$ cat config.mk
export PLATFORM = asap7
export DESIGN_NAME = hex_display_driver
export DESIGN_NICKNAME = d
export VERILOG_FILES = /design/src/rtl/hex_display_driver.sv
export SDC_FILE = /design/constraint.sdc
export NUM_CORES = 1
export LEC_CHECK = 0
export BUFFER_PORTS_ARGS = -buffer_cell BUFx2_ASAP7_75t_R
export CAP_MARGIN = 15
export CORE_ASPECT_RATIO = 0.8
export CORE_MARGIN = 1
export CORE_UTILIZATION = 51
export CORNER = BC
export CTS_CLUSTER_DIAMETER = 5
export DETAILED_ROUTE_END_ITERATION = 10
export GPL_ROUTABILITY_DRIVEN = 0
export GPL_TIMING_DRIVEN = 0
export PLACE_DENSITY_LB_ADDON = 0.08
export SYNTH_ARGS = -nofsm -noshare
export SYNTH_HDL_FRONTEND = slang
export SYNTH_SLANG_ARGS = --single-unit
$ cat constraint.sdc
# times in ps, capacitances in fF
create_clock -name clock -period 144 [get_ports clock]
set_input_delay 14.4 -clock clock [delete_from_list [all_inputs] [get_ports clock]]
set_output_delay 14.4 -clock clock [all_outputs]
set_load 5 [all_outputs]
$ cat src/rtl/hex_display_driver.sv
// Registered hex 7-segment driver: lamp test, blanking, leading-zero suppression and
// an optional blink feature compiled in only when HEX_DISPLAY_DRIVER_BLINK_EN is defined.
module hex_display_driver #(
  parameter int NUM_DIGITS = 4,
  parameter int BLINK_HALF = 25000000,
  parameter int LZS        = 1
) (
  input  logic                    clock,
  input  logic                    reset,
  input  logic                    load,
  input  logic [4*NUM_DIGITS-1:0] value,
  input  logic [NUM_DIGITS-1:0]   blank_mask,
  input  logic [NUM_DIGITS-1:0]   blink_mask,
  input  logic                    lamp_test,
  output logic [7*NUM_DIGITS-1:0] display,
  output logic                    blink_phase
);

  logic [4*NUM_DIGITS-1:0] value_q;
  logic [7*NUM_DIGITS-1:0] display_d;
  logic [NUM_DIGITS-1:0]   blink_dark;
  logic                    run_zero;

  // Active-low segment patterns, bit 0 = segment a
  function automatic logic [6:0] decode(input logic [3:0] nib);
    case (nib)
      4'h0: decode = 7'b1000000;
      4'h1: decode = 7'b1111001;
      4'h2: decode = 7'b0100100;
      4'h3: decode = 7'b0110000;
      4'h4: decode = 7'b0011001;
      4'h5: decode = 7'b0010010;
      4'h6: decode = 7'b0000010;
      4'h7: decode = 7'b1111000;
      4'h8: decode = 7'b0000000;
      4'h9: decode = 7'b0011000;
      4'hA: decode = 7'b0001000;
      4'hB: decode = 7'b0000011;
      4'hC: decode = 7'b1000110;
      4'hD: decode = 7'b0100001;
      4'hE: decode = 7'b0000110;
      default: decode = 7'b0001110;
    endcase
  endfunction

  always_ff @(posedge clock or posedge reset) begin
    if (reset) value_q <= '0;
    else if (load) value_q <= value;
  end

`ifdef HEX_DISPLAY_DRIVER_BLINK_EN
  localparam int CW = (BLINK_HALF > 2) ? $clog2(BLINK_HALF) : 1;

  logic [CW-1:0] blink_cnt;
  logic          phase_q;

  // Free-running half-period counter; nothing but reset ever restarts it
  always_ff @(posedge clock or posedge reset) begin
    if (reset) begin
      blink_cnt <= '0;
      phase_q   <= 1'b0;
    end else if (blink_cnt == CW'(BLINK_HALF - 1)) begin
      blink_cnt <= '0;
      phase_q   <= ~phase_q;
    end else begin
      blink_cnt <= blink_cnt + 1'b1;
    end
  end

  assign blink_phase = phase_q;
  assign blink_dark  = phase_q ? blink_mask : '0;
`else
  logic unused_blink;

  assign unused_blink = ^blink_mask;
  assign blink_phase  = 1'b0;
  assign blink_dark   = '0;
`endif

  // Walk from the top digit down so run_zero means "this and all higher nibbles are 0"
  always_comb begin
    display_d = '1;
    run_zero  = 1'b1;
    for (int i = NUM_DIGITS - 1; i >= 0; i--) begin
      run_zero = run_zero && (value_q[4*i +: 4] == 4'h0);
      if (lamp_test)
        display_d[7*i +: 7] = 7'b0000000;
      else if (blank_mask[i] || blink_dark[i])
        display_d[7*i +: 7] = 7'b1111111;
      else if ((LZS != 0) && (i != 0) && run_zero)
        display_d[7*i +: 7] = 7'b1111111;
      else
        display_d[7*i +: 7] = decode(value_q[4*i +: 4]);
    end
  end

  always_ff @(posedge clock or posedge reset) begin
    if (reset) display <= '1;
    else display <= display_d;
  end

endmodule

==> results of run 1 <==
==> power breakdown <==
part	switching [mW]	internal [mW]	total, mW
clock	0.146	0.0513	0.197
combinational	0.258	0.254	0.512
sequential	0.0187	0.409	0.428
==> cells by family (layout without fill, tap and decap cells) <==
family                     count (synthesis)  after routing  synth area share
DFF                                       44             44             0.426
xor gates and xnor gates                   9              9            0.0369
other                                      2             45           0.00223
AOI/OAI and AO/OA                         75             75             0.209
and+or+nand+nor                           80             80             0.192
adders and majority gates                  3              3            0.0101
buffers and inverters                     87            189             0.123
==> layout by cell type (no fill, tap or decap), types with 3 or more instances in the layout <==
master,count
XOR2x2,4
DFFASRHQNx1,44
TIEHIx1,44
OR4x1,11
OA211x2,11
INVx2,8
BUFx6f,16
AO21x1,11
OA21x2,34
AOI21x1,14
NOR2x2,8
BUFx3,19
INVx4,3
OR3x1,8
BUFx2,85
AND2x2,7
MAJx2,3
INVx1,54
AND3x1,8
XNOR2x2,5
NAND2x1,19
NOR2x1,10
==> per-layer routing <==
metal / GRT usage / part of all wire
M2: 0.171 / 0.34
M3: 0.162 / 0.51
M4: 0.0290 / 0.10
M5: 0.0282 / 0.045
M6: 0 / 0
M7: 0 / 0
==> how the worst max path moves through the flow <==
stage / to / slack [ps] / cells after the start
global route: display[15]$_DFF_PP1_ / -22 / 5
global placement: display[15]$_DFF_PP1_ / -18 / 4
floorplan: display[19]$_DFF_PP1_ / -11 / 5
CTS: display[15]$_DFF_PP1_ / -18 / 5
detailed placement: display[15]$_DFF_PP1_ / -19 / 4
finish: display[15]$_DFF_PP1_ / -19 / 5
==> what timing repair did <==
item                                    4_1_cts  5_1_grt
setup buffers                                19        7
hold buffers                                 22        0
pin swaps                                     8       11
endpoints found under the setup margin       22       25
resized for setup                            23       23
gates cloned                                  0        1
endpoints found under the hold margin        27        0
==> layout make-up <==
class / count / area (um^2) / area share
tie cells: 45 / 1.97 / 0.0378
inverters: 66 / 3.16 / 0.0607
clock buffers: 5 / 0.365 / 0.00700
repair buffers: 98 / 8.02 / 0.154
flip-flops and latches: 44 / 16.7 / 0.320
clock inverters: 1 / 0.0729 / 0.00140
well taps: 56 / 1.63 / 0.0313
plain buffers: 19 / 2.19 / 0.0420
multi-input cells: 167 / 18.0 / 0.346
==> tightest hold or removal path: cells and delay by family <==
family,cells,cell delay (ps)
buffers and inverters,3,27
and+or+nand+nor,1,5
AOI/OAI and AO/OA,1,11
==> metrics by stage <==
step                instance area, um^2  hold slack (ps)  std cells
global route                       52.1           0.0984        501
detailed placement                 46.5             36.1        450
CTS                                51.0             1.84        497
finish                             52.1             2.11        501
global placement                   46.5             35.7        450
floorplan                          41.2             16.2        343
==> state kept, by name, indices dropped and copies added (netlist names) <==
signal   flops
display     28
value_q     16
==> synth_stat cells (all sizes together) <==
library cell,instances,area share
NAND2,19,0.042
AOI211,1,0.0045
DFFASRHQN,44,0.43
TIELO,1,0.0011
AO211,1,0.0060
OR3,9,0.021
AO221,2,0.0074
AND2,9,0.020
OR2,1,0.0022
AO21,11,0.025
OA21,34,0.089
XNOR2,5,0.020
TIEHI,1,0.0011
INV,66,0.074
MAJ,3,0.010
AND4,4,0.011
XOR2,4,0.016
AND3,9,0.020
OA22,1,0.0037
OA211,11,0.033
OR4,11,0.029
NOR2,18,0.046
AOI21,14,0.042
BUF,21,0.049
==> out/qor.csv, run 1 <==
stage,metric,value,unit
outcome,status,finished with violations,
outcome,failing checks,setup timing,
floorplan,Initial Util,0.533,
sta,Slew Limit Fails,0,
worst_setup_path,critical path class,flip-flop to flip-flop,
sta,worst slew pin tran,180,ps
pwr,Tot Pwr,1.14,mW
run,max cap viols,0,
route,Post-DRT Antenna Nets,0,
synth,syn avg cell area,0.130,um^2
sta,Final Hold Fails,0,
cts,TritonCTS Buffers,5,
worst_setup_path,worst endpoint required time,171,ps
sta,setup violators final,20,
global_route,GRT Overall Usage,0.0798,
cts,Worst-path clk slew,29,ps
worst_setup_path,Crit path max-delay family,compound AO/OA/AOI/OAI gates,
sta,Slew HR,0.438,
pwr,maximum vdd ir drop,6220,uV
route,M2 WL,253,um
worst_setup_path,reg-to-reg endpoint,display[15]$_DFF_PP1_,
global_route,largest net degree at the start of global routing,45,
floorplan,IO Count,57,
hold_path,Hold Crit Depth,5,
worst_setup_path,Worst Setup End Kind,flip-flop,
placement,"worst slack, placed",-18.7,ps
worst_setup_path,CP Launch Type,flip-flop,
floorplan,total die area,116,um^2
floorplan,Std-Cell Rows,28,
synth,synthesized cell area,39.1,um^2
route,total number of vias,3012,
hold_path,hold wc startpoint,value[6],
floorplan,die width,11.8,um
route,M3 wire len,373,um
global_route,first-pass GRT wire length,1220,um
hold_path,Hold Crit Class,input pin to flip-flop,
route,DRC viols,0,
sta,crit share post-route,1.13,
worst_setup_path,crit path cell chain,BUFx6f -> AND4x1 -> AOI21x1 -> OA211x2 -> NOR2x2,
sta,setup total negative slack,-179,ps
route,routed len/inst,1.47,um
cells_and_area,nets,474,
sta,RSZ-0062 raised after global routing,true,
global_route,gr ovfl total,0,
synth,post-synthesis cell count,300,
worst_setup_path,CP max stage cell,DFFASRHQNx1,
route,drt via density,6.01,
sta,Max Clk Rate,6.15,GHz
route,drt total wl,736,um
cells_and_area,layout cell share with drive strength beyond 1,0.485,
cells_and_area,Layout area overhead,33.1,%
worst_setup_path,Crit. Startpoint,value_q[9]$_DFFE_PP0P_,
cells_and_area,Layout Utilization,0.709,
worst_setup_path,Critical Path AT,189,ps
cts,Clk Tree Root Cell,BUFx2,
route,Detailed Route Iter0 Violations,49,
cts,clk sinks,44,
cells_and_area,Fill cells,399,
global_route,vias in the first global route,2807,
placement,Post-DP HPWL,494,um
hold_path,Hold EP,value_q[6]$_DFFE_PP0P_,
synth,"Seq/Total Area, Yosys",0.426,
worst_setup_path,reg2reg path depth,5,
cts,CTS tree,done,
worst_setup_path,Crit Path Max Fanout,6,
cells_and_area,# diodes,0,
pwr,pwr/cell area,21800,mW/mm^2
worst_setup_path,WP buf/inv,1,
floorplan,core area,73.5,um^2
worst_setup_path,reg-to-reg startpoint,value_q[9]$_DFFE_PP0P_,
worst_setup_path,CP max stage delay,46,ps
floorplan,die height,9.84,um
sta,Layout Skew,3.95,ps
pwr,Pleak,26.7,nW
cts,clock latency on the worst-skew pair,40,ps
cts,CTS H-tree depth,2,
cts,CTS Buffer Depth,2,
synth,"Distinct cells, synth",31,
sta,setup ws final,-18.7,ps
worst_setup_path,FF-to-FF setup slack,-19,ps
placement,IO buf count,51,
sta,minimum clock period,163,ps
synth,register bit total from synthesis,44,
synth,YS warnings,1,
route,First-pass DRT Iterations,4,
route,M4 WL,76,um
(Power assumes the default switching activity.)
==> run 2: changes to the inputs <==
Settings changed: SKIP_LAST_GASP from default to 1.
==> run 2 against run 1 <==
The flow still finishes with violations (setup timing). Via count increased by 0.56%. Global-route usage hardly changed. First-iteration DRC count up 49%. Clock-buffer cell count did not move. Clock power about the same. Critical path depth is the same. Worst hold slack worse by 0.53 ps. Combinational power is essentially flat. Highest routed layer unchanged.
==> out/qor.csv, run 2 (synthesis gave the netlist of run 1 again) <==
stage,metric,value,unit
outcome,status,finished with violations,
outcome,failing checks,setup timing,
sta,setup violators final,20,
global_route,first-pass GRT wire length,1220,um
cells_and_area,non-filler instance count after layout,501,
route,Post-DRT Antenna Nets,0,
worst_setup_path,Crit. Startpoint,value_q[9]$_DFFE_PP0P_,
sta,Final Hold Fails,0,
worst_setup_path,reg-to-reg startpoint,value_q[9]$_DFFE_PP0P_,
worst_setup_path,crit path cell chain,BUFx6f -> AND4x1 -> AOI21x1 -> OA211x2 -> NOR2x2,
cts,CTS H-tree depth,2,
worst_setup_path,reg-to-reg endpoint,display[15]$_DFF_PP1_,
pwr,Pleak,26.7,nW
route,total number of vias,3029,
worst_setup_path,Crit Path Max Fanout,6,
cells_and_area,largest registers,"display: 28 flops, value_q: 16 flops",
run,max cap viols,0,
cells_and_area,# diodes,0,
worst_setup_path,Setup crit end,display[15]$_DFF_PP1_,
cts,clock latency on the worst-skew pair,41,ps
sta,minimum clock period,163,ps
worst_setup_path,CP Launch Type,flip-flop,
hold_path,Hold Crit Class,input pin to flip-flop,
pwr,maximum vdd ir drop,6200,uV
cells_and_area,final instance area,52.1,um^2
floorplan,die width,11.8,um
worst_setup_path,Crit path max-delay family,compound AO/OA/AOI/OAI gates,
cells_and_area,Fill cells,400,
cells_and_area,nets,474,
sta,crit share post-route,1.13,
cells_and_area,Largest Register,display,
global_route,gr ovfl total,0,
route,drt total wl,736,um
sta,worst slew pin tran,180,ps
cells_and_area,most frequent cells in the layout,"85 x BUFx2, 54 x INVx1, 44 x DFFASRHQNx1, 44 x TIEHIx1, 34 x OA21x2",
floorplan,core area,73.5,um^2
cells_and_area,"commonest non-fill, non-tap cell in the layout",BUFx2,
route,drt via density,6.05,
sta,Slew Limit Fails,0,
worst_setup_path,worst endpoint required time,171,ps
global_route,GRT Overall Usage,0.0799,
hold_path,Hold Crit Depth,5,
placement,Post-DP HPWL,494,um
route,routed len/inst,1.47,um
worst_setup_path,reg2reg path depth,5,
floorplan,Initial Util,0.533,
route,First-pass DRT Iterations,5,
worst_setup_path,Worst Setup End Kind,flip-flop,
cells_and_area,layout cell share with drive strength beyond 1,0.485,
placement,IO buf count,51,
worst_setup_path,Critical Path AT,190,ps
floorplan,IO Count,57,
cts,CTS tree,done,
cts,clk sinks,44,
sta,RSZ-0062 raised after global routing,true,
sta,Max Clk Rate,6.14,GHz
placement,Placed Area,46.5,um^2
sta,Layout Skew,4.00,ps
worst_setup_path,WP buf/inv,1,
floorplan,Std-Cell Rows,28,
worst_setup_path,Worst path depth,5,
worst_setup_path,critical path class,flip-flop to flip-flop,
sta,setup ws final,-19.0,ps
cts,CTS Buffer Depth,2,
global_route,vias in the first global route,2807,
sta,Slew HR,0.437,
cts,TritonCTS Buffers,5,
floorplan,die height,9.84,um
cells_and_area,max reg flops,28,
route,DRC viols,0,
pwr,pwr/cell area,21800,mW/mm^2
cts,Worst-path clk slew,29,ps
global_route,largest net degree at the start of global routing,45,
placement,Cell Count Post-Placement,450,
worst_setup_path,FF-to-FF setup slack,-19,ps
route,Detailed Route Iter0 Violations,73,
cts,Clk Tree Root Cell,BUFx2,
cells_and_area,Layout area overhead,33.0,%
worst_setup_path,CP max stage delay,46,ps
worst_setup_path,CP max stage cell,DFFASRHQNx1,
floorplan,total die area,116,um^2
==> run 2: changes by cell type in the layout (fill, tap and decap cells not counted) <==
cell	previous run	this run
BUFx4f	1	2
BUFx6f	16	15
==> run 2: worst min-delay path by stage <==
stage	endpoint	start	slack, ps
after CTS	value_q[4]$_DFFE_PP0P_	value[4]	2
after global routing	value_q[6]$_DFFE_PP0P_	value[6]	0.1
final	value_q[6]$_DFFE_PP0P_	value[6]	2
after floorplan	display[4]$_DFF_PP1_	blank_mask[0]	16
after global placement	value_q[3]$_DFFE_PP0P_	value[3]	36
after detailed placement	value_q[4]$_DFFE_PP0P_	value[4]	36
==> run 2: area by class of cell <==
type	instances	area [um^2]	share of cell area
Multi-Input combinational cell	167	18.0	0.346
Sequential cell	44	16.7	0.320
Timing Repair Buffer	98	7.99	0.153
Inverter	66	3.16	0.0608
Buffer	19	2.19	0.0420
Tie cell	45	1.97	0.0378
Tap cell	56	1.63	0.0314
Clock buffer	5	0.365	0.00700
Clock inverter	1	0.0729	0.00140
==> run 2: stage by stage <==
stage / utilization / hold slack (ps) / setup slack [ps] / TNS, ps / total power [mW]
6_report: 0.709 / 1.58 / -19.0 / -183 / 1.14
5_1_grt: 0.709 / 0.0984 / -22.1 / -248 / 1.17
4_1_cts: 0.692 / 1.84 / -18.1 / -197 / 1.11
3_5_place_dp: 0.633 / 36.1 / -18.7 / -191 / 0.871
3_3_place_gp: 0.633 / 35.7 / -18.0 / -184 / 0.867
2_1_floorplan: - / 16.2 / -10.9 / -66.0 / 0.797
==> run 2: timing repair <==
item,4_1_cts,5_1_grt
setup buffers,19,7
hold buffers,22,0
setup endpoints to repair,22,25
pin swaps,7,11
gates cloned,0,1
endpoints found under the hold margin,27,0
gates resized for setup,19,26
==> run 2: worst min-delay path, stage by stage <==
cell     delay (ps)
BUFx2            10
BUFx2            12
INVx1             5
NAND2x1           5
OA21x2           11
==> run 2: power breakdown <==
part           switching (mW)  internal, mW  leakage (nW)
clock                   0.145        0.0513         0.266
combinational           0.258         0.253          21.3
sequential             0.0187         0.409          5.13
total                   0.422         0.713          26.7
==> run 2: routing by layer <==
metal / track usage / wire length, um / vias up
M1: - / - / 1199
M2: 0.171 / 249 / 1614
M3: 0.162 / 370 / 176
M4: 0.0290 / 82 / 40
M5: 0.0282 / 33 / 0
M6: 0 / 0 / 0
M7: 0 / 0 / -
==> run 3: changes to the inputs <==
Settings changed: BUFFER_PORTS_ARGS -buffer_cell BUFx2_ASAP7_75t_R to -buffer_cell BUFx4_ASAP7_75t_R.
==> run 3 against run 2 <==
The flow still finishes with violations (setup timing). Combinational power is 3.9% higher. Final area is 2.8% higher. Non-clock buffer count is 1 lower. First-iteration DRC count is 14% lower. Maximum frequency is 1.4% higher. Highest routed layer unchanged.
==> out/qor.csv, run 3 (synthesis gave the netlist of run 1 again) <==
stage,metric,value,unit
floorplan,die width,11.8,um
sta,Max Clk Rate,6.22,GHz
cells_and_area,most frequent cells in the layout,"55 x INVx1, 51 x BUFx4, 44 x DFFASRHQNx1, 44 x TIEHIx1, 34 x OA21x2",
cells_and_area,largest registers,"display: 28 flops, value_q: 16 flops",
route,M4 WL,71,um
cells_and_area,Fill cells,403,
outcome,failing checks,setup timing,
sta,setup total negative slack,-173,ps
floorplan,IO Count,57,
cells_and_area,nets,473,
sta,RSZ-0062 raised after global routing,true,
pwr,maximum vdd ir drop,7080,uV
global_route,GRT Overall Usage,0.0812,
route,drt via density,5.97,
worst_setup_path,Crit Path Max Fanout,5,
cells_and_area,max reg flops,28,
route,First-pass DRT Iterations,4,
worst_setup_path,CP Launch Type,flip-flop,
route,DRC viols,0,
cells_and_area,Largest Register,display,
cells_and_area,Reg area,16.7,um^2
worst_setup_path,critical path class,flip-flop to flip-flop,
sta,minimum clock period,161,ps
worst_setup_path,CP max stage cell,DFFASRHQNx1,
hold_path,Hold Crit Class,input pin to flip-flop,
route,total number of vias,2990,
cts,Worst-path clk slew,28,ps
cells_and_area,multi-input combinational cell area,18.0,um^2
route,M2 WL,263,um
worst_setup_path,Critical Path AT,188,ps
cells_and_area,layout cell share with drive strength beyond 1,0.483,
global_route,vias in the first global route,2746,
worst_setup_path,crit path cell chain,BUFx6f -> AND4x2 -> AOI21x1 -> OA211x2 -> NOR2x2,
sta,Final Hold Fails,0,
cells_and_area,Layout Utilization,0.728,
floorplan,total die area,116,um^2
sta,crit share post-route,1.12,
sta,Slew HR,0.416,
cells_and_area,"commonest non-fill, non-tap cell in the layout",INVx1,
global_route,largest net degree at the start of global routing,45,
global_route,first-pass GRT wire length,1230,um
sta,Slew Limit Fails,0,
cts,CTS tree,done,
cells_and_area,# diodes,0,
route,routed len/inst,1.48,um
pwr,pwr/cell area,22500,mW/mm^2
sta,setup violators final,19,
floorplan,Std-Cell Rows,28,
cts,CTS H-tree depth,2,
outcome,status,finished with violations,
cts,TritonCTS Buffers,5,
sta,worst slew pin tran,187,ps
sta,final hold slack,3.77,ps
global_route,gr ovfl total,0,
floorplan,core area,73.5,um^2
sta,setup ws final,-16.7,ps
run,max cap viols,0,
route,M3 wire len,367,um
cts,clock latency on the worst-skew pair,41,ps
floorplan,die height,9.84,um
route,Detailed Route Iter0 Violations,63,
cts,clk sinks,44,
worst_setup_path,worst endpoint required time,171,ps
placement,IO buf count,51,
worst_setup_path,Worst Setup End Kind,flip-flop,
route,highest metal used,M5,
route,Post-DRT Antenna Nets,0,
placement,Post-DP HPWL,498,um
sta,Layout Skew,3.78,ps
worst_setup_path,CP max stage delay,47,ps
cts,Clk Tree Root Cell,BUFx2,
route,drt total wl,741,um
cells_and_area,Layout area overhead,36.7,%
floorplan,Initial Util,0.533,
pwr,Pleak,28.2,nW
cts,CTS Buffer Depth,2,
-- run 3: cell count changes in the layout (fill, tap and decap cells not counted), sizes merged --
cell | previous run | this run
INV | 67 | 66
BUF | 122 | 123
-- run 3: critical path, delay by kind of cell (launching register included) --
family / cells / cell delay [ps]
AO/OA/AOI/OAI: 2 / 48
buffers and inverters: 1 / 15
flip-flops: 1 / 46
AND/OR/NAND/NOR: 2 / 37
-- run 3: worst paths after layout --
check | from | end | slack, ps | cells after the start
setup / recovery | value_q[14]$_DFFE_PP0P_ | display[15]$_DFF_PP1_ | -17 | 5
hold reg to reg | value_q[8]$_DFFE_PP0P_ | value_q[8]$_DFFE_PP0P_ | 64 | 2
max in group asynchronous | reset | display[5]$_DFF_PP1_ | 53 | 2
hold / removal | blank_mask[2] | display[20]$_DFF_PP1_ | 4 | 4
setup reg to reg | value_q[14]$_DFFE_PP0P_ | display[15]$_DFF_PP1_ | -17 | 5
min in group asynchronous | reset | value_q[10]$_DFFE_PP0P_ | 14 | 2
-- run 3: repair_timing --
action | CTS | global route
endpoints found under the hold margin | 24 | 0
pin swaps | 5 | 12
hold buffers | 20 | 0
setup buffers | 18 | 6
cloned | 0 | 1
resized for setup | 19 | 17
setup endpoints to repair | 22 | 25
-- run 3: per-layer routing --
layer  vias to the layer above  global-route usage
M5                           0              0.0343
M3                         171               0.160
M4                          42              0.0280
M6                           0                   0
M7                           -                   0
M1                        1198                   -
M2                        1579               0.176
-- run 3: where the power goes --
group / internal, mW / total, mW / switching (mW) / leakage [nW]
clock network: 0.103 / 0.248 / 0.145 / 0.489
registers: 0.409 / 0.427 / 0.0183 / 5.13
logic: 0.274 / 0.531 / 0.257 / 22.6
total: 0.786 / 1.21 / 0.420 / 28.2
-- run 3: area by class of cell --
class                   instances  area share
plain buffers                  20      0.0425
well taps                      56      0.0305
repair buffers                 96       0.171
flip-flops and latches         44       0.312
clock buffers                   7      0.0125
tie cells                      45      0.0368
inverters                      66      0.0583
multi-input cells             167       0.337
-- run 3: through the flow --
stage / total power, mW / setup slack [ps] / area, um^2 / std cells
final: 1.21 / -16.7 / 53.5 / 501
after global routing: 1.25 / -20.5 / 53.5 / 501
after CTS: 1.19 / -15.0 / 52.5 / 495
after detailed placement: 0.897 / -19.3 / 48.0 / 450
after global placement: 0.893 / -18.2 / 48.0 / 450
after floorplan: 0.797 / -10.9 / 41.2 / 343
